**config.mk**
```make
export PLATFORM = asap7
export DESIGN_NAME = time_keeper
export DESIGN_NICKNAME = d
export VERILOG_FILES = /design/src/rtl/time_keeper_pkg.sv /design/src/rtl/time_keeper_btn_debounce.sv /design/src/rtl/time_keeper.sv
export SDC_FILE = /design/constraint.sdc
export NUM_CORES = 1
export LEC_CHECK = 0
export BUFFER_PORTS_ARGS = -buffer_cell BUFx4_ASAP7_75t_R
export CAP_MARGIN = 30
export CORE_AREA = 1 1 14.2 14.4
export CORNER = BC
export CTS_BUF_LIST = BUFx16f_ASAP7_75t_R
export DETAILED_ROUTE_END_ITERATION = 8
export DIE_AREA = 0 0 15.2 15.4
export PLACE_DENSITY_LB_ADDON = 0.1
export SLEW_MARGIN = 0
export SYNTH_ARGS = -nofsm -noshare
export SYNTH_HDL_FRONTEND = slang
export SYNTH_SLANG_ARGS = --single-unit
```
**constraint.sdc**
```tcl
# times in ps, capacitances in fF
create_clock -name clk -period 350 [get_ports clk]
set_input_delay 35 -clock clk [delete_from_list [all_inputs] [get_ports clk]]
set_output_delay 35 -clock clk [all_outputs]
set_load 2 [all_outputs]
```
**src/rtl/time_keeper_pkg.sv**
```systemverilog
// -----------------------------------------------------------------------------
// time_keeper_pkg
// Shared definitions for the HH:MM:SS time keeper:
//   - set-mode FSM state encodings (RUN / SET_HR / SET_MIN)
//   - BCD digit limits for seconds, minutes and hours
//   - helpers for converting the internal 24 h hour count to a 12 h display
// No ports (package).
// -----------------------------------------------------------------------------
package time_keeper_pkg;

    typedef enum logic [1:0] {
        ST_RUN     = 2'd0,
        ST_SET_HR  = 2'd1,
        ST_SET_MIN = 2'd2
    } state_e;

    localparam logic [3:0] BCD_MAX       = 4'd9;
    localparam logic [3:0] SEC_TENS_MAX  = 4'd5;
    localparam logic [3:0] MIN_TENS_MAX  = 4'd5;
    localparam int         HOUR_MAX      = 23;
    localparam logic [3:0] HOUR_TENS_TOP = 4'(HOUR_MAX / 10);
    localparam logic [3:0] HOUR_ONES_TOP = 4'(HOUR_MAX % 10);

    // BCD hour digits -> binary 0..23
    function automatic logic [4:0] hour_bin(input logic [3:0] tens, input logic [3:0] ones);
        return 5'((tens * 10) + ones);
    endfunction

    // Binary 24 h hour -> 12 h BCD display {tens, ones}: 0 -> 12, 13..23 -> 1..11
    function automatic logic [7:0] hour12_bcd(input logic [4:0] h24);
        logic [4:0] h12;
        h12 = h24;
        if (h24 == 5'd0) begin
            h12 = 5'd12;
        end else if (h24 > 5'd12) begin
            h12 = h24 - 5'd12;
        end
        if (h12 >= 5'd10) begin
            return {4'd1, 4'(h12 - 5'd10)};
        end
        return {4'd0, 4'(h12)};
    endfunction

endpackage

```
**src/rtl/time_keeper_btn_debounce.sv**
```systemverilog
// -----------------------------------------------------------------------------
// time_keeper_btn_debounce
// Push-button conditioner: 2-FF synchroniser, stable-level counter and a
// one-cycle press pulse on an accepted 0->1 level change. Holding the button
// gives no repeats; a new level is accepted only after DEB_CYCLES consecutive
// synchronised samples that differ from the current accepted level.
// Ports:
//   clk      in   system clock
//   rst      in   asynchronous active-low reset (level 0, no pulse)
//   btn_i    in   raw button, active-high, asynchronous to clk
//   press_o  out  one-cycle registered press pulse
// -----------------------------------------------------------------------------
module time_keeper_btn_debounce #(
    parameter int DEB_CYCLES = 1_000_000
) (
    input  logic clk,
    input  logic rst,
    input  logic btn_i,
    output logic press_o
);

    localparam int CW = (DEB_CYCLES > 1) ? $clog2(DEB_CYCLES) : 1;
    localparam logic [CW-1:0] CNT_LAST = CW'(DEB_CYCLES - 1);

    logic          sync1_q;
    logic          sync2_q;
    logic          level_q;
    logic [CW-1:0] cnt_q;
    logic          press_q;

    always_ff @(posedge clk or negedge rst) begin
        if (!rst) begin
            sync1_q <= 1'b0;
            sync2_q <= 1'b0;
            level_q <= 1'b0;
            cnt_q   <= '0;
            press_q <= 1'b0;
        end else begin
            sync1_q <= btn_i;
            sync2_q <= sync1_q;
            press_q <= 1'b0;
            // Any sample equal to the accepted level restarts the stability run.
            if (sync2_q == level_q) begin
                cnt_q <= '0;
            end else if (cnt_q == CNT_LAST) begin
                level_q <= sync2_q;
                press_q <= sync2_q;
                cnt_q   <= '0;
            end else begin
                cnt_q <= cnt_q + 1'b1;
            end
        end
    end

    assign press_o = press_q;

endmodule

```
**src/rtl/time_keeper.sv**
```systemverilog
// -----------------------------------------------------------------------------
// time_keeper
// Real-time HH:MM:SS counter producing six BCD digits for a multiplexed
// 7-segment driver. A prescaler divides clk to a 1 Hz tick that advances
// cascaded BCD counters (23:59:59 -> 00:00:00). Two debounced buttons drive a
// set-mode FSM: RUN -> SET_HR -> SET_MIN -> RUN, with inc editing the field.
// Optional feature macro: HOUR12_EN
//   defined   : hour digits shown in 12 h form, pm = 1 for hours 12..23
//   undefined : 24 h display, pm tied to 0
// Ports:
//   clk        in   system clock (rising edge)
//   rst        in   asynchronous active-low reset
//   btn_mode   in   raw mode button, active-high
//   btn_inc    in   raw increment button, active-high
//   number0..5 out  BCD digits: sec ones/tens, min ones/tens, hour ones/tens
//   sec_tick   out  one-cycle pulse when seconds advance in RUN
//   set_mode   out  FSM state (0 RUN, 1 SET_HR, 2 SET_MIN)
//   pm         out  PM indicator
// -----------------------------------------------------------------------------
module time_keeper
    import time_keeper_pkg::*;
#(
    parameter int CLK_HZ     = 50_000_000,
    parameter int DEB_CYCLES = 1_000_000
) (
    input  logic       clk,
    input  logic       rst,
    input  logic       btn_mode,
    input  logic       btn_inc,
    output logic [3:0] number0,
    output logic [3:0] number1,
    output logic [3:0] number2,
    output logic [3:0] number3,
    output logic [3:0] number4,
    output logic [3:0] number5,
    output logic       sec_tick,
    output logic [1:0] set_mode,
    output logic       pm
);

    localparam int PW = $clog2(CLK_HZ);
    localparam logic [PW-1:0] PRE_MAX = PW'(CLK_HZ - 1);

    logic mode_press;
    logic inc_press;

    time_keeper_btn_debounce #(.DEB_CYCLES(DEB_CYCLES)) u_deb_mode (
        .clk     (clk),
        .rst     (rst),
        .btn_i   (btn_mode),
        .press_o (mode_press)
    );

    time_keeper_btn_debounce #(.DEB_CYCLES(DEB_CYCLES)) u_deb_inc (
        .clk     (clk),
        .rst     (rst),
        .btn_i   (btn_inc),
        .press_o (inc_press)
    );

    state_e        state_q;
    logic [PW-1:0] pre_q;
    logic [3:0]    sec_o_q, sec_t_q, min_o_q, min_t_q, hr_o_q, hr_t_q;
    logic          sec_tick_q;

    logic          tick;
    logic          sec_wrap, min_wrap;
    logic [3:0]    sec_o_inc, sec_t_inc, min_o_inc, min_t_inc, hr_o_inc, hr_t_inc;

    assign tick = (state_q == ST_RUN) && (pre_q == PRE_MAX);

    // Per-field "+1" values; the sequential block decides which ones to apply.
    always_comb begin
        sec_wrap  = (sec_t_q == SEC_TENS_MAX) && (sec_o_q == BCD_MAX);
        min_wrap  = (min_t_q == MIN_TENS_MAX) && (min_o_q == BCD_MAX);
        sec_o_inc = sec_o_q + 4'd1;
        sec_t_inc = sec_t_q;
        min_o_inc = min_o_q + 4'd1;
        min_t_inc = min_t_q;
        hr_o_inc  = hr_o_q + 4'd1;
        hr_t_inc  = hr_t_q;
        if (sec_o_q == BCD_MAX) begin
            sec_o_inc = 4'd0;
            sec_t_inc = sec_wrap ? 4'd0 : sec_t_q + 4'd1;
        end
        if (min_o_q == BCD_MAX) begin
            min_o_inc = 4'd0;
            min_t_inc = min_wrap ? 4'd0 : min_t_q + 4'd1;
        end
        if ((hr_t_q == HOUR_TENS_TOP) && (hr_o_q == HOUR_ONES_TOP)) begin
            hr_o_inc = 4'd0;
            hr_t_inc = 4'd0;
        end else if (hr_o_q == BCD_MAX) begin
            hr_o_inc = 4'd0;
            hr_t_inc = hr_t_q + 4'd1;
        end
    end

    always_ff @(posedge clk or negedge rst) begin
        if (!rst) begin
            state_q    <= ST_RUN;
            pre_q      <= '0;
            sec_o_q    <= 4'd0;
            sec_t_q    <= 4'd0;
            min_o_q    <= 4'd0;
            min_t_q    <= 4'd0;
            hr_o_q     <= 4'd0;
            hr_t_q     <= 4'd0;
            sec_tick_q <= 1'b0;
        end else begin
            sec_tick_q <= 1'b0;
            case (state_q)
                ST_RUN: begin
                    // A mode press discards a coincident tick; prescaler parks at 0.
                    if (mode_press) begin
                        state_q <= ST_SET_HR;
                        pre_q   <= '0;
                    end else if (tick) begin
                        pre_q      <= '0;
                        sec_tick_q <= 1'b1;
                        sec_o_q    <= sec_o_inc;
                        sec_t_q    <= sec_t_inc;
                        if (sec_wrap) begin
                            min_o_q <= min_o_inc;
                            min_t_q <= min_t_inc;
                            if (min_wrap) begin
                                hr_o_q <= hr_o_inc;
                                hr_t_q <= hr_t_inc;
                            end
                        end
                    end else begin
                        pre_q <= pre_q + 1'b1;
                    end
                end
                ST_SET_HR: begin
                    if (mode_press) begin
                        state_q <= ST_SET_MIN;
                    end else if (inc_press) begin
                        hr_o_q <= hr_o_inc;
                        hr_t_q <= hr_t_inc;
                    end
                end
                ST_SET_MIN: begin
                    if (mode_press) begin
                        state_q <= ST_RUN;
                        sec_o_q <= 4'd0;
                        sec_t_q <= 4'd0;
                        pre_q   <= '0;
                    end else if (inc_press) begin
                        min_o_q <= min_o_inc;
                        min_t_q <= min_t_inc;
                    end
                end
                default: begin
                    state_q <= ST_RUN;
                    pre_q   <= '0;
                end
            endcase
        end
    end

    assign number0  = sec_o_q;
    assign number1  = sec_t_q;
    assign number2  = min_o_q;
    assign number3  = min_t_q;
    assign sec_tick = sec_tick_q;
    assign set_mode = state_q;

`ifdef HOUR12_EN
    logic [4:0] hr_bin;
    logic [7:0] hr12;
    assign hr_bin  = hour_bin(hr_t_q, hr_o_q);
    assign hr12    = hour12_bcd(hr_bin);
    assign number5 = hr12[7:4];
    assign number4 = hr12[3:0];
    assign pm      = (hr_bin >= 5'd12);
`else
    assign number5 = hr_t_q;
    assign number4 = hr_o_q;
    assign pm      = 1'b0;
`endif

endmodule

```
**asap7_excerpts/config.mk**
```make
# Excerpt of asap7/config.mk
# A value set with ?= is a default, which the design's own settings replace.
export DONT_USE_CELLS          = *x1p*_ASAP7* *xp*_ASAP7*
export DONT_USE_CELLS          += SDF* ICG*
export PLACE_DENSITY ?= 0.60
export MIN_ROUTING_LAYER       ?= M2
export MIN_CLK_ROUTING_LAYER   ?= M4
export MAX_ROUTING_LAYER       ?= M7
```
**asap7_excerpts/tech.lef**
```lef
# Excerpt of asap7/lef/asap7_tech_1x_201209.lef
LAYER M1
  TYPE ROUTING ;
  DIRECTION VERTICAL ;
  PITCH 0.036 ;
  WIDTH 0.018 ;
END M1
LAYER M2
  TYPE ROUTING ;
  DIRECTION HORIZONTAL ;
  WIDTH 0.018 ;
  PITCH 0.045 0.036 ;
END M2
LAYER M3
  TYPE ROUTING ;
  DIRECTION VERTICAL ;
  PITCH 0.036 ;
  WIDTH 0.018 ;
END M3
LAYER M4
  TYPE ROUTING ;
  DIRECTION HORIZONTAL ;
  PITCH 0.048 ;
  WIDTH 0.024 ;
END M4
LAYER M5
  TYPE ROUTING ;
  DIRECTION VERTICAL ;
  PITCH 0.048 ;
  WIDTH 0.024 ;
END M5
LAYER M6
  TYPE ROUTING ;
  DIRECTION HORIZONTAL ;
  PITCH 0.064 ;
  WIDTH 0.032 ;
END M6
LAYER M7
  TYPE ROUTING ;
  DIRECTION VERTICAL ;
  PITCH 0.064 ;
  WIDTH 0.032 ;
  TYPE ROUTING ;
  DIRECTION VERTICAL ;
END M7
# Excerpt of asap7/lef/asap7sc7p5t_28_R_1x_220121a.lef
SITE asap7sc7p5t
  CLASS CORE ;
  SIZE 0.054 BY 0.270 ;
END asap7sc7p5t
```
**asap7_excerpts/setRC.tcl**
```tcl
# Excerpt of asap7/setRC.tcl
# Resistance in kohm and capacitance in fF, per um of wire. Final timing uses extracted values instead.
set_layer_rc -layer M2 -resistance 4.62311E-02 -capacitance 1.84542E-01
set_layer_rc -layer M3 -resistance 3.63251E-02 -capacitance 1.53955E-01
set_layer_rc -layer M4 -resistance 2.03083E-02 -capacitance 1.89434E-01
set_layer_rc -layer M5 -resistance 1.93005E-02 -capacitance 1.71593E-01
set_layer_rc -layer M6 -resistance 1.18619E-02 -capacitance 1.76146E-01
set_layer_rc -layer M7 -resistance 1.25311E-02 -capacitance 1.47030E-01
set_wire_rc -signal -resistance 3.23151E-02 -capacitance 1.73323E-01
set_wire_rc -clock -resistance 5.13971E-02 -capacitance 1.44549E-01
```
**asap7_excerpts/cells.lib**
```liberty
/* Excerpt of the cell library that the flow read, with its values unchanged. Cells: for some kinds
   of gate, the type with the most total area after synthesis of run 1. It also covers part of the
   worst setup path after synthesis of run 1. Delay tables are given for some arcs of that path, cut
   to the rows and columns near its slews and loads. Units and nominal conditions, the same in each
   file, are given once. Other cells, attributes and tables are omitted. */
/* asap7/lib/NLDM/asap7sc7p5t_OA_RVT_FF_nldm_211120.lib.gz */
library (asap7sc7p5t_OA_RVT_FF_nldm_211120) {
  delay_model : table_lookup;
  capacitive_load_unit (1,ff);
  leakage_power_unit : "1pW";
  time_unit : "1ps";
  voltage_unit : "1V";
  nom_temperature : 0;
  nom_voltage : 0.77;
  operating_conditions (PVT_0P77V_0C) {
    process : 1;
    temperature : 0;
    voltage : 0.77;
  }
  cell (OAI21x1_ASAP7_75t_R) {
    area : 0.11664;
    leakage_power () {
      value : 91.5746;
    }
    pin (Y) {
      direction : output;
      function : "(!A1 * !A2) + (!B)";
    }
    pin (A1) {
      direction : input;
      capacitance : 1.23921;
    }
    pin (A2) {
      direction : input;
      capacitance : 1.07892;
    }
    pin (B) {
      direction : input;
      capacitance : 1.37889;
    }
  }
}
/* asap7/lib/NLDM/asap7sc7p5t_SIMPLE_RVT_FF_nldm_211120.lib.gz */
library (asap7sc7p5t_SIMPLE_RVT_FF_nldm_250407) {
  lu_table_template (delay_template_7x7) {
    variable_1 : input_net_transition;
    variable_2 : total_output_net_capacitance;
  }
  cell (AND2x4_ASAP7_75t_R) {
    area : 0.1458;
    pin (Y) {
      direction : output;
      function : "(A * B)";
      timing () {
        related_pin : "B";
        timing_sense : positive_unate;
        timing_type : combinational;
        cell_rise (delay_template_7x7) {
          index_1 ("5, 10");
          index_2 ("2.88, 5.76");
          values ( \
            "14.0492, 16.5452", \
            "15.5063, 17.9984" \
          );
        }
      }
    }
    pin (A) {
      direction : input;
      capacitance : 1.12829;
    }
    pin (B) {
      direction : input;
      capacitance : 1.0873;
    }
  }
  cell (AND3x1_ASAP7_75t_R) {
    area : 0.08748;
    cell_leakage_power : 64.4823;
    leakage_power () {
      value : 64.4823;
    }
    pin (Y) {
      direction : output;
      function : "(A * B * C)";
    }
    pin (A) {
      direction : input;
      capacitance : 0.653322;
    }
    pin (B) {
      direction : input;
      capacitance : 0.612447;
    }
    pin (C) {
      direction : input;
      capacitance : 0.645417;
    }
  }
  cell (NAND2x1_ASAP7_75t_R) {
    area : 0.08748;
    cell_leakage_power : 73.0228;
    leakage_power () {
      value : 73.0228;
    }
    pin (Y) {
      direction : output;
      function : "(!A) + (!B)";
    }
    pin (A) {
      direction : input;
      capacitance : 1.07898;
    }
    pin (B) {
      direction : input;
      capacitance : 1.08055;
    }
  }
  cell (OR3x1_ASAP7_75t_R) {
    area : 0.08748;
    cell_leakage_power : 72.8067;
    leakage_power () {
      value : 72.8067;
    }
    pin (Y) {
      direction : output;
      function : "(A) + (B) + (C)";
    }
    pin (A) {
      direction : input;
      capacitance : 0.653695;
    }
    pin (B) {
      direction : input;
      capacitance : 0.613187;
    }
    pin (C) {
      direction : input;
      capacitance : 0.646268;
    }
  }
  cell (OR4x2_ASAP7_75t_R) {
    area : 0.11664;
    pin (Y) {
      direction : output;
      function : "(A) + (B) + (C) + (D)";
      timing () {
        related_pin : "D";
        timing_sense : positive_unate;
        timing_type : combinational;
        cell_fall (delay_template_7x7) {
          index_1 ("20, 40");
          index_2 ("1.44, 2.88, 5.76");
          values ( \
            "33.878, 37.1541, 42.398", \
            "36.5125, 39.7872, 45.0362" \
          );
        }
      }
    }
    pin (A) {
      direction : input;
      capacitance : 0.656953;
    }
    pin (B) {
      direction : input;
      capacitance : 0.61397;
    }
    pin (C) {
      direction : input;
      capacitance : 0.611683;
    }
    pin (D) {
      direction : input;
      capacitance : 0.629715;
    }
  }
  cell (OR5x1_ASAP7_75t_R) {
    area : 0.11664;
    pin (Y) {
      direction : output;
      function : "(A) + (B) + (C) + (D) + (E)";
      timing () {
        related_pin : "E";
        timing_sense : positive_unate;
        timing_type : combinational;
        cell_fall (delay_template_7x7) {
          index_1 ("10, 20, 40, 80");
          index_2 ("1.44, 2.88, 5.76");
          values ( \
            "35.5111, 40.6736, 49.1681", \
            "36.968, 42.1233, 50.6051", \
            "39.3605, 44.5211, 53.0345", \
            "42.4702, 47.7857, 56.4203" \
          );
        }
      }
    }
    pin (A) {
      direction : input;
      capacitance : 0.56734;
    }
    pin (B) {
      direction : input;
      capacitance : 0.522478;
    }
    pin (C) {
      direction : input;
      capacitance : 0.520474;
    }
    pin (D) {
      direction : input;
      capacitance : 0.52088;
    }
    pin (E) {
      direction : input;
      capacitance : 0.561649;
    }
  }
  cell (XOR2x2_ASAP7_75t_R) {
    area : 0.16038;
    pin (Y) {
      direction : output;
      function : "(A * !B) + (!A * B)";
      timing () {
        related_pin : "B";
        timing_sense : non_unate;
        timing_type : combinational;
        cell_rise (delay_template_7x7) {
          index_1 ("10, 20, 40, 80");
          index_2 ("1.44, 2.88");
          values ( \
            "25.3921, 28.0178", \
            "28.3523, 30.9757", \
            "32.7811, 35.3928", \
            "39.2371, 41.8523" \
          );
        }
      }
    }
    pin (A) {
      direction : input;
      capacitance : 0.995826;
    }
    pin (B) {
      direction : input;
      capacitance : 1.08174;
    }
  }
}
/* asap7/lib/NLDM/asap7sc7p5t_SEQ_RVT_FF_nldm_220123.lib */
library (asap7sc7p5t_SEQ_RVT_FF_nldm_220123) {
  lu_table_template (delay_template_7x7) {
    variable_1 : input_net_transition;
    variable_2 : total_output_net_capacitance;
  }
  cell (DFFASRHQNx1_ASAP7_75t_R) {
    area : 0.37908;
    leakage_power () {
      value : 190.671;
    }
    pin (QN) {
      direction : output;
      function : "IQN";
      timing () {
        related_pin : "CLK";
        timing_sense : non_unate;
        timing_type : rising_edge;
        cell_fall (delay_template_7x7) {
          index_1 ("5, 10, 20");
          index_2 ("1.44, 2.88, 5.76");
          values ( \
            "40.4407, 46.7566, 56.3899", \
            "41.9779, 48.2945, 57.9249", \
            "44.7739, 51.0991, 60.73" \
          );
        }
      }
    }
    pin (CLK) {
      direction : input;
      capacitance : 0.503152;
    }
    pin (D) {
      direction : input;
      capacitance : 0.623429;
    }
    pin (RESETN) {
      direction : input;
      capacitance : 0.802909;
    }
    pin (SETN) {
      direction : input;
      capacitance : 1.16446;
    }
    ff (IQN,IQNN) {
      clear : "!SETN";
      clocked_on : "CLK";
      next_state : "!D";
      preset : "!RESETN";
    }
  }
}
```
== Word level (Yosys, flattened, before mapping) ==
Index checks and enable logic that the tools add are counted.

* Logic and storage cells: 134
* Bits in registers: 101
* Output and inout port bits: 28
* Input bits: 4

* $add $sub $neg: 9
* Multiplexer cells: 62
* Bitwise operators: 3
* Eq/ne operators: 26
* Reductions and logical operators: 15

{| class="wikitable"
|+ Operators with widths
! kind !! number
|-
| $mux W4 || 37
|-
| $mux W20 || 4
|-
| $mux W26 || 3
|-
| $pmux W26 S3 || 1
|-
| $pmux W4 S2 || 6
|-
| $add A20 B1 Y20 const B || 2
|-
| $eq A20 B20 Y1 const B || 2
|-
| $add A26 B1 Y26 const B || 1
|-
| $eq A26 B26 Y1 const B || 1
|-
| $add A4 B1 Y4 const B || 6
|-
| $eq A4 B4 Y1 const B || 3
|-
| $ne A2 B1 Y1 const B || 6
|-
| $ne A2 B2 Y1 const B || 6
|-
| $eq A4 B2 Y1 const B || 2
|-
| $eq A4 B3 Y1 const B || 2
|-
| $mux W1 || 7
|-
| $reduce_and A7 Y1 || 1
|-
| $mux W2 || 3
|-
| $pmux W2 S3 || 1
|-
| $reduce_and A2 Y1 || 3
|-
| $reduce_and A6 Y1 || 1
|-
| $reduce_and A5 Y1 || 1
|-
| $logic_and A1 B1 Y1 || 4
|-
| $reduce_and A4 Y1 || 1
|-
| 7 further kinds || 11
|}

== Depth between registers and ports, before layout ==
Gate-level depths: netlist of run 1.

* Depth after elaboration: 8
* Gate-level depth with buffers: 9
* Depth with buffers taken out: 6

== Hierarchy ==
From an unflattened synthesis of run 1, not the netlist that was laid out.

* Cell total of the unflattened synthesis: 553
* Area, all modules: 80.394 um^2

{| class="wikitable"
|+ By module, submodules not included
! module !! area each (um^2) !! cells each !! instances !! seq. area each (um^2)
|-
| time_keeper || 43.973 || 312 || 1 || 20.091
|-
| time_keeper_btn_debounce at u_deb_mode || 18.283 || 120 || 1 || 9.098
|-
| time_keeper_btn_debounce at u_deb_inc || 18.138 || 121 || 1 || 9.098
|}

== Worst setup path after synthesis of run 1 ==
No wires, ideal clock.

* Path type: flip-flop to flip-flop
* From: register u_deb_inc.cnt_q[0]
* To: register u_deb_inc.cnt_q[16]
* Period minus slack after synthesis: 258.4 ps
* Slack: 91.6 ps
* Required time: 335.5 ps
* Arrival time: 243.9 ps
* Path buffers: 0
* Library setup time: 14.5 ps
* Stages on the path, launching flop included: 7
* Cells stage by stage: DFFASRHQNx1 OR5x1 OR4x2 OR2x2 OR5x1 XOR2x2 AND2x4

* Word-level cells in the longest chain between the ends: 3
* Elaborated cells on any way between the ends: 4
* Classes of those cells: add/sub (1); eq/ne (1); mux (2)

{| class="wikitable"
|+ RTL lines
! item !! line !! text
|-
| start, declared || time_keeper_btn_debounce.sv:28 || <nowiki>logic [CW-1:0] cnt_q;</nowiki>
|-
| start signal, assigned || time_keeper_btn_debounce.sv:50 || <nowiki>cnt_q <= cnt_q + 1'b1;</nowiki>
|-
| $add A20 B1 Y20 or $eq A20 B20 Y1 (tied branches) || time_keeper_btn_debounce.sv:50, time_keeper_btn_debounce.sv:45 ||
|-
| $mux W20 * || time_keeper_btn_debounce.sv:45 || <nowiki>end else if (cnt_q == CNT_LAST) begin</nowiki>
|-
| $mux W20 * || time_keeper_btn_debounce.sv:43 || <nowiki>if (sync2_q == level_q) begin</nowiki>
|}

Every way passes the cells marked *; elsewhere a longest branch is shown, timed or not.
A chain may end at the register's enable or synchronous reset.

== Worst setup path after layout of run 1 ==
Ends and elaborated chain as after synthesis.

== Use of the excerpt's cells after synthesis of run 1 ==
{| class="wikitable"
|+ Instances and area
! cell !! number !! area of all instances (um^2)
|-
| DFFASRHQNx1 || 101 || 38.287
|-
| AND3x1 || 50 || 4.374
|-
| NAND2x1 || 42 || 3.674
|-
| OR3x1 || 34 || 2.974
|-
| OAI21x1 || 22 || 2.566
|-
| XOR2x2 || 13 || 2.085
|-
| OR5x1 || 10 || 1.166
|-
| OR4x2 || 2 || 0.233
|-
| AND2x4 || 1 || 0.146
|-
| types not in the excerpt (30) || 232 || 21.243
|-
| all cells || 507 || 76.749
|}

== Worst setup path after synthesis of run 1, arc by arc ==
No wires, ideal clock.

* Path type: flip-flop to flip-flop
* Launch clock arrival: 0.0 ps

{| class="wikitable"
|+ Arc by arc
! cell !! arc !! edge in and out !! slew at the input (ps) !! load capacitance (fF) !! cell delay (ps) !! arrival at the output (ps)
|-
| DFFASRHQNx1 || CLK to QN || rise to fall || 0.0 || 4.02 || 49.0 || 49.0
|-
| OR5x1 || E to Y || fall to fall || 32.2 || 4.63 || 48.8 || 97.8
|-
| OR4x2 || D to Y || fall to fall || 31.0 || 5.20 || 42.8 || 140.6
|-
| OR2x2 || A to Y || fall to fall || 22.0 || 2.24 || 21.8 || 162.4
|-
| OR5x1 || E to Y || fall to fall || 10.2 || 2.76 || 40.3 || 202.6
|-
| XOR2x2 || B to Y || fall to rise || 22.1 || 1.09 || 28.2 || 230.8
|-
| AND2x4 || B to Y || rise to rise || 8.3 || 0.62 || 13.0 || 243.9
|}

* Arrival time: 243.9 ps
* Required time: 335.5 ps
* Slack: 91.6 ps

==> impl_metrics.json, run 1 <==
{
  "period_share_pct": 77.89,
  "synthCells": 507,
  "worst_ep_required_time_ps": 374,
  "num_io_pins": 32,
  "hold_viol_final": 0,
  "r2r_end": "u_deb_inc.cnt_q[16]",
  "fin_worst_skew_ps": 5.056,
  "cp-start-kind": "flop",
  "wl_m2_um": 535,
  "yosysMostFrequentCell": "DFFASRHQNx1",
  "wl_m3_um": 659,
  "register_area_um2": 38.29,
  "fillers": 928,
  "multi_input_area_um2": 34.98,
  "worstSetupPathType": "flop to flop",
  "die_y_um": 15.40,
  "path_cells": "OR5x1, OR4x2, OR2x2, OR5x1, XOR2x2, AND2x4",
  "area_growth_pct": 17.15,
  "cts-root-buf": "BUFx16f",
  "period_needed_ps": 272.6,
  "post_synth_num_cell_types": 39,
  "cts_buffer_depth": 2,
  "tns_ps": 0,
  "vias": 5003,
  "crit_path_max_incr_delay_ps": 54,
  "fp.dieW_um": 15.20,
  "die_area_um2": 234.1,
  "reg2reg_depth": 6,
  "insertion_delay_ps": 41,
  "ir_worst_vdd_mv": 4.756,
  "yosysWarnings": 1,
  "syn-mean-instance-area_um2": 0.1514,
  "grt_pass1_wl_um": 2147,
  "drt_iter0_markers": 137,
  "cts_made_buffers": 9,
  "worst_slew_pin_slew_ps": 216.7,
  "cts_setup_buffers": 0,
  "place_hpwl_um": 904.6,
  "critPathMostFrequentCell": "OR5x1",
  "fin_cells": 737,
  "slowest_stage": "DFFASRHQNx1",
  "ys_seq_elements": 101,
  "wirelength_um": 1290,
  "grt_max_degree": 102,
  "rr_startpoint": "u_deb_inc.cnt_q[0]",
  "io_buffers": 30,
  "rows": 49,
  "holdBufCountCts": 2,
  "globalplace.congestion": 0.5408,
  "ys_seq_area_share_pct": 49.89,
  "synthTopCellsByArea": "DFFASRHQNx1 50%, AND3x1 5.7%, NAND2x1 4.8%",
  "drv_cap": 0,
  "power.leakage_nw": 42.49,
  "outcome": "completed",
  "grt_pass1_vias": 4582,
  "via_per_inst": 6.788,
  "start_util_pct": 44.21,
  "grtUsageTotal_pct": 6.847,
  "placed_cells": 719,
  "syn_area_um2": 76.75,
  "cts_tree": "built",
  "wl_per_cell_um": 1.750,
  "arrival_ps": 296,
  "post_cts_resize_count": 0,
  "dr_wl_m4_um": 74,
  "antenna_cells": 0,
  "core_um2": 173.6,
  "drc_errors": 0,
  "ff2ff_setup_slack_ps": 77,
  "yosys-top-cells-count": "101 x DFFASRHQNx1, 50 x AND3x1, 45 x INVx1, 42 x NAND2x1, 34 x OR3x1",
  "design_area_um2": 89.91,
  "cp-startpoint": "u_deb_inc.cnt_q[0]",
  "post-route-util_pct": 51.79,
  "grt-ovfl-total": 0,
  "synth_top_area_cell": "DFFASRHQNx1",
  "ys_async_sr_fraction_pct": 100.0,
  "hold_path.class": "input pin to flop",
  "yosysTopAreaCellShare_pct": 49.89,
  "max_freq_ghz": 3.668,
  "postPlaceCellArea_um2": 85.76,
  "crit_end": "u_deb_inc.cnt_q[16]",
  "power_density_mw_per_mm2": 8070,
  "critPathCaptureType": "flop",
  "nNetsFinal": 638,
  "setup_violations": 0,
  "numClockSinks": 101,
  "crit_fanout": 7,
  "cts.clk_slew.worst_paths_ps": 14,
  "rsz0062_at_grt": "false",
  "first_pass_iters": 4,
  "cts.htree.levels": 3,
  "slew_viol_final": 0,
  "relSlewSlack_pct": 32.29,
  "antenna_left": 0,
  "synthFlopType": "DFFASRHQNx1",
  "drive_above_1_share_pct": 20.34
}
==> worst max-delay path, delay by kind of cell, from the launching register on <==
kind          cells  cell delay, ps
xor+xnor          1              29
flops             1              54
simple gates      5             172
==> where the power goes <==
part	total (mW)	internal, mW	switching, mW
Sequential	0.254	0.251	0.00360
Combinational	0.0303	0.00658	0.0237
Clock	0.441	0.249	0.192
Total	0.726	0.506	0.220
==> worst min path at each step <==
stage                            startpoint                 end  slack (ps)  cells after the start
after global placement    u_deb_inc.sync1_q   u_deb_inc.sync2_q          32                      1
after detailed placement  u_deb_inc.sync1_q   u_deb_inc.sync2_q          32                      1
after floorplan                         rst          number0[0]          18                      0
after global routing               btn_mode  u_deb_mode.sync1_q           6                      2
final                              btn_mode  u_deb_mode.sync1_q           8                      2
after CTS                          btn_mode  u_deb_mode.sync1_q           7                      2
==> routing by layer <==
metal	part of all wire, %	global-route usage (%)
M2	41	16.27
M3	51	13.57
M4	5.7	2.257
M5	1.6	1.528
M6	0	0
M7	0	0
==> cell usage in the layout, fill, tap and decap left out, types with 7 or more instances in the layout <==
cell           n
AND2x2        19
AND3x1        50
AND4x1        17
AO21x1        24
AOI21x1        7
BUFx16f        9
BUFx4         30
DFFASRHQNx1  101
INVx1         45
NAND2x1       42
NOR2x1        14
OA21x2         8
OAI21x1       22
OR2x2         19
OR3x1         34
OR4x1         26
OR5x1         10
TIEHIx1      101
XNOR2x2        8
XOR2x2        13
==> logic make-up after synthesis <==
group	after synthesis	synth area share, %
xor gates and xnor gates	23	4.844
DFF	101	49.89
other	2	0.1140
AOI/OAI and AO/OA	76	11.25
buffers and inverters	63	4.426
and+or+nand+nor	242	29.48
==> registers in the layout, summed over array words and instances, names as in the netlist, 2 cells and up <==
signal / count
number0: 4
number1: 4
number2: 4
number3: 4
number4: 4
number5: 4
pre_q: 26
set_mode: 2
u_deb_inc.cnt_q: 20
u_deb_mode.cnt_q: 20
==> layout make-up <==
class / instances / area share (%)
Timing Repair Buffer: 33 / 3.665
Inverter: 46 / 2.254
Tap cell: 98 / 3.178
Tie cell: 102 / 4.962
Multi-Input combinational cell: 341 / 38.90
Sequential cell: 101 / 42.58
Clock inverter: 7 / 1.249
Clock buffer: 9 / 3.211
==> through the flow <==
| stage | setup WS [ps] | total power, mW | hold slack [ps] |
|---|---|---|---|
| CTS | 79.15 | 0.7331 | 7.239 |
| global placement | 85.96 | 0.2891 | 31.70 |
| finish | 77.40 | 0.7256 | 8.351 |
| detailed placement | 82.16 | 0.2894 | 32.07 |
| global route | 74.45 | 0.7487 | 5.905 |
| floorplan | 91.61 | 0.2789 | 18.10 |
Power figures use the tool's default switching activity.
==> inputs of run 2 (changes only) <==
--- a/config.mk
+++ b/config.mk
@@ -5,13 +5,14 @@
 export SDC_FILE = /design/constraint.sdc
 export NUM_CORES = 1
 export LEC_CHECK = 0
+export ABC_AREA = 1
 export BUFFER_PORTS_ARGS = -buffer_cell BUFx4_ASAP7_75t_R
 export CAP_MARGIN = 30
-export CORE_AREA = 1 1 14.2 14.4
+export CORE_AREA = 1 1 15.6 15.8
 export CORNER = BC
 export CTS_BUF_LIST = BUFx16f_ASAP7_75t_R
 export DETAILED_ROUTE_END_ITERATION = 8
-export DIE_AREA = 0 0 15.2 15.4
+export DIE_AREA = 0 0 16.6 16.8
 export PLACE_DENSITY_LB_ADDON = 0.1
 export SLEW_MARGIN = 0
 export SYNTH_ARGS = -nofsm -noshare
==> constraint.sdc (replaced) <==
# times in ps, capacitances in fF
create_clock -name clk -period 220 [get_ports clk]
set_input_delay 22 -clock clk [delete_from_list [all_inputs] [get_ports clk]]
set_output_delay 22 -clock clk [all_outputs]
set_load 2 [all_outputs]
==> impl_metrics.json, run 2 <==
{
  "antenna_cells": 0,
  "yosysTopAreaCellShare_pct": 40.81,
  "top_regs": "pre_q (26), u_deb_inc.cnt_q (20), u_deb_mode.cnt_q (20)",
  "die_area_um2": 278.9,
  "largest_reg_flops": 26,
  "ir_worst_vdd_mv": 5.653,
  "fillers": 1135,
  "ys_seq_area_share_pct": 40.81,
  "cts-root-buf": "BUFx16f",
  "worst_ep_required_time_ps": 243,
  "crit_fanout": 9,
  "cts_buffer_depth": 2,
  "rsz0062_at_grt": "true",
  "via_per_inst": 6.131,
  "syn-mean-instance-area_um2": 0.1342,
  "finalWorstSetupSlack_ps": 3.288,
  "antenna_left": 0,
  "area_growth_pct": 21.29,
  "fp.dieW_um": 16.60,
  "postPlaceCellArea_um2": 107.8,
  "die_y_um": 16.80,
  "dr_wl_m4_um": 77,
  "cts.clk_slew.worst_paths_ps": 11,
  "worstSetupPathType": "flop to flop",
  "drv_cap": 0,
  "grt_max_degree": 48,
  "outcome": "completed",
  "mostFrequentLayoutCells": "109 x INVx1, 102 x NAND2x1, 101 x DFFASRHQNx1, 101 x TIEHIx1, 93 x NOR2x1",
  "syn_area_um2": 93.81,
  "yosys-top-cells-count": "112 x INVx1, 103 x NAND2x1, 101 x DFFASRHQNx1, 93 x NOR2x1, 45 x AND3x1",
  "relSlewSlack_pct": 72.90,
  "first_pass_iters": 4,
  "cts_made_buffers": 9,
  "io_buffers": 30,
  "globalplace.congestion": 0.5537,
  "hold_viol_final": 0,
  "slew_viol_final": 0,
  "rows": 54,
  "power.leakage_nw": 63.54,
  "drive_above_1_share_pct": 24.50,
  "wl_m2_um": 662,
  "yosysMostFrequentCell": "INVx1",
  "synthCells": 699,
  "insertion_delay_ps": 40,
  "wl_m3_um": 838,
  "grtUsageTotal_pct": 7.226,
  "ys_seq_elements": 101,
  "pre_cts_slack_ps": 2.057,
  "drc_errors": 0,
  "yosysWarnings": 1,
  "cts.htree.levels": 3,
  "start_util_pct": 44.29,
  "arrival_ps": 240,
  "synth_top_area_cell": "DFFASRHQNx1",
  "design_area_um2": 113.8,
  "fin_cells": 1014,
  "synthFlopType": "DFFASRHQNx1",
  "highest_layer": "M5",
  "setup_violations": 0,
  "period_needed_ps": 216.7,
  "hold_path.class": "input pin to async pin",
  "max_freq_ghz": 4.614,
  "place_hpwl_um": 1253,
  "wl_per_cell_um": 1.586,
  "power_mw": 1.159,
  "critPathCaptureType": "flop",
  "vias": 6217,
  "fin_worst_skew_ps": 4.787,
  "placed_cells": 978,
  "ys_async_sr_fraction_pct": 100.0,
  "period_share_pct": 98.51,
  "regMostFlops": "pre_q",
  "drt_iter0_markers": 116,
  "grt-ovfl-total": 0,
  "post_synth_num_cell_types": 39,
  "synthTopCellsByArea": "DFFASRHQNx1 41%, NAND2x1 9.6%, NOR2x1 8.7%",
  "core_um2": 211.8,
  "nNetsFinal": 905,
  "cts_tree": "built",
  "grt_pass1_vias": 5948,
  "numClockSinks": 101,
  "cp-start-kind": "flop",
  "wirelength_um": 1608,
  "worst_slew_pin_slew_ps": 86.71,
  "grt_pass1_wl_um": 2700,
  "tns_ps": 0,
  "final_common_cell": "INVx1",
  "num_io_pins": 32,
  "power_density_mw_per_mm2": 10190
}
==> run 2: final cells by class <==
class                   count  area (um2)  share of cell area (%)
flip-flops and latches    101       38.29                   33.65
inverters                 123       5.788                   5.087
tie cells                 102       4.461                   3.921
well taps                 108       3.149                   2.768
clock inverters             7       1.094                  0.9610
clock buffers               9       2.887                   2.537
repair buffers             97       9.113                   8.009
multi-input cells         467       49.00                   43.07
==> run 2: logic make-up (layout without fill, tap and decap cells) <==
family	after synthesis	count (layout)	share of synthesized area, %
other	2	102	0.09325
XOR/XNOR	14	14	2.409
AO/OA/AOI/OAI	96	96	11.25
flip-flops	101	101	40.81
AND/OR/NAND/NOR	356	357	38.33
buffers and inverters	130	236	7.103
==> run 2: repair_timing <==
item,4_1_cts,5_1_grt
hold endpoints to repair,31,0
pin swaps,1,10
cloned,0,1
hold buffers,5,0
setup endpoints to repair,5,35
setup buffers,2,12
resized for setup,0,6
==> run 2: path summary, 6_finish.rpt <==
kind,slack [ps],cells after the start,end,from
max in group asynchronous,140,3,u_deb_inc.cnt_q[6],rst
hold / removal,4,2,pre_q[17],rst
hold reg to reg,32,1,u_deb_mode.sync2_q,u_deb_mode.sync1_q
min in group clk,9,3,u_deb_inc.sync1_q,btn_inc
setup / recovery,3,9,pre_q[5],set_mode[0]
setup reg to reg,3,9,pre_q[5],set_mode[0]
==> run 2: report_power, final <==
part	total, mW	leakage [nW]	switching [mW]	internal [mW]
Sequential	0.401	10.3	0.00317	0.398
Clock	0.702	3.45	0.307	0.395
Combinational	0.0561	49.8	0.0431	0.0129
==> run 2: worst max-delay path: stages, from the launching register on <==
cell and delay (ps):
DFFASRHQNx1 44, BUFx6f 20, NAND2x2 12, BUFx3 18, NOR2x1 9, INVx1 11
AO21x1 23, NAND2x2 14, BUFx4f 22, AND3x4 21
==> run 2: metrics by stage <==
stage | hold WS [ps] | util [%]
2_1_floorplan | 5.097 | -
3_3_place_gp | 28.32 | 50.89
3_5_place_dp | 28.29 | 50.89
4_1_cts | 3.634 | 53.03
5_1_grt | 4.212 | 53.72
6_report | 4.003 | 53.72
==> run 2: layer usage <==
metal  GRT usage [%]  up-vias
M2             16.35     3493
M5             1.837        0
M4             1.349       30
M1                 -     2507
M3             15.51      187
M6                 0        0
M7                 0        -
==> inputs of run 3 (changes only) <==
--- a/config.mk
+++ b/config.mk
@@ -5,14 +5,13 @@
 export SDC_FILE = /design/constraint.sdc
 export NUM_CORES = 1
 export LEC_CHECK = 0
-export ABC_AREA = 1
 export BUFFER_PORTS_ARGS = -buffer_cell BUFx4_ASAP7_75t_R
 export CAP_MARGIN = 30
-export CORE_AREA = 1 1 15.6 15.8
+export CORE_AREA = 1 1 14.2 14.4
 export CORNER = BC
 export CTS_BUF_LIST = BUFx16f_ASAP7_75t_R
 export DETAILED_ROUTE_END_ITERATION = 8
-export DIE_AREA = 0 0 16.6 16.8
+export DIE_AREA = 0 0 15.2 15.4
 export PLACE_DENSITY_LB_ADDON = 0.1
 export SLEW_MARGIN = 0
 export SYNTH_ARGS = -nofsm -noshare
==> impl_metrics.json, run 3 (synthesis results as in run 1) <==
{
  "cts.clk_slew.worst_paths_ps": 11,
  "grtUsageTotal_pct": 7.634,
  "slowest_stage": "DFFASRHQNx1",
  "largest_reg_flops": 26,
  "outcome": "finished, violations left",
  "drt_iter0_markers": 114,
  "grt_pass1_vias": 5246,
  "tns_ps": -128.3,
  "nNetsFinal": 750,
  "antenna_left": 0,
  "power.leakage_nw": 59.61,
  "m4_usage_pct": 1.442,
  "drive_above_1_share_pct": 33.29,
  "max_freq_ghz": 4.331,
  "insertion_delay_ps": 39,
  "cts.htree.levels": 3,
  "power_density_mw_per_mm2": 11480,
  "grtUsagem3_pct": 16.00,
  "crit_path_max_incr_delay_ps": 44,
  "fin_worst_skew_ps": 4.132,
  "core_um2": 173.6,
  "area_growth_pct": 30.55,
  "placed_cells": 813,
  "worst_ep_required_time_ps": 243,
  "critPathMostFrequentCell": "OR4x2",
  "antenna_cells": 0,
  "wl_per_cell_um": 1.689,
  "grt_pass1_wl_um": 2375,
  "drv_cap": 0,
  "arrival_ps": 254,
  "top_usage_layer": "M2",
  "place_hpwl_um": 1046,
  "hold_viol_final": 0,
  "cts_buffer_depth": 2,
  "relSlewSlack_pct": 67.65,
  "rsz0062_at_grt": "true",
  "gr-usage-m2_pct": 17.48,
  "setup_violations": 38,
  "fin_cells": 849,
  "die_y_um": 15.40,
  "wirelength_um": 1434,
  "cp-start-kind": "flop",
  "io_buffers": 30,
  "failed_checks": "setup timing",
  "grt-ovfl-total": 0,
  "period_share_pct": 105.0,
  "vias": 5536,
  "critPathCaptureType": "flop",
  "rows": 49,
  "globalplace.congestion": 0.5607,
  "slew_viol_final": 0,
  "fp.dieW_um": 15.20,
  "numClockSinks": 101,
  "die_area_um2": 234.1,
  "worstSetupPathType": "flop to flop",
  "first_pass_iters": 2,
  "drc_errors": 0,
  "ir_worst_vdd_mv": 5.386,
  "crit_fanout": 5,
  "period_needed_ps": 230.9,
  "mostFrequentLayoutCells": "103 x BUFx3, 101 x DFFASRHQNx1, 101 x TIEHIx1",
  "hold_ws_ps": 10.08,
  "grt_max_degree": 54,
  "hold_path.class": "input pin to async pin",
  "regMostFlops": "pre_q",
  "cts-root-buf": "BUFx16f",
  "top_regs": "pre_q (26), u_deb_inc.cnt_q (20), u_deb_mode.cnt_q (20)",
  "cts_made_buffers": 9,
  "final_common_cell": "BUFx3",
  "power_mw": 1.151,
  "finalWorstSetupSlack_ps": -10.90,
  "worst_slew_pin_slew_ps": 103.5,
  "path_cells": "OR4x1, OR4x2, OA31x2, OR4x2, OR3x1, XNOR2x2",
  "via_per_inst": 6.521,
  "num_io_pins": 32,
  "cts_tree": "built",
  "start_util_pct": 44.21
}
==> run 3: final cells by class <==
type	count	area (um2)
fillers	913	73.41
flip-flops and latches	101	38.29
multi-input cells	341	35.20
repair buffers	145	13.46
tie cells	102	4.461
clock buffers	9	2.887
well taps	98	2.858
inverters	46	2.027
clock inverters	7	1.021
==> run 3: routing by layer <==
metal	up-vias	routed length [um]
M1	2141	-
M2	3157	577
M3	212	748
M4	26	77
M5	0	30
M6	0	0
M7	-	0
==> run 3: timing repair <==
item                       CTS  global route
pin swaps                   17            15
hold endpoints to repair     2             1
resized for setup            6             2
gates cloned                 1             0
setup buffers               10             4
hold buffers                 4             1
setup endpoints to repair   50            48
==> run 3: stage by stage <==
step           utilization (%)  worst slack, ps  instance area [um2]
6_report                 57.71           -10.90                100.2
5_1_grt                  57.71           -15.26                100.2
4_1_cts                  57.42           -11.80                99.68
3_5_place_dp             54.34           -19.51                94.33
3_3_place_gp             54.34           -17.69                94.33
2_1_floorplan                -           -28.72                81.39
==> run 3: final timing paths <==
path                                   start                 to  slack, ps  depth (start not counted)
min in group clk                     btn_inc  u_deb_inc.sync1_q         11                          3
hold / removal                           rst         number4[1]         10                          2
setup / recovery                    pre_q[3]         number5[2]        -11                          6
max in group asynchronous                rst  u_deb_inc.level_q        140                          3
hold reg to reg            u_deb_inc.sync1_q  u_deb_inc.sync2_q         32                          1
setup reg to reg                    pre_q[3]         number5[2]        -11                          6
==> run 3: power breakdown <==
group | internal, mW | switching, mW
Clock | 0.391 | 0.297
Sequential | 0.399 | 0.00283
Combinational | 0.0183 | 0.0430
Total | 0.808 | 0.343
==> run 3: worst max-delay path: cells and delay by family (launching register included) <==
family           cells  cell delay (ps)
XOR/XNOR             1               21
AO/OA/AOI/OAI        1               24
flip-flops           1               44
AND/OR/NAND/NOR      4              126
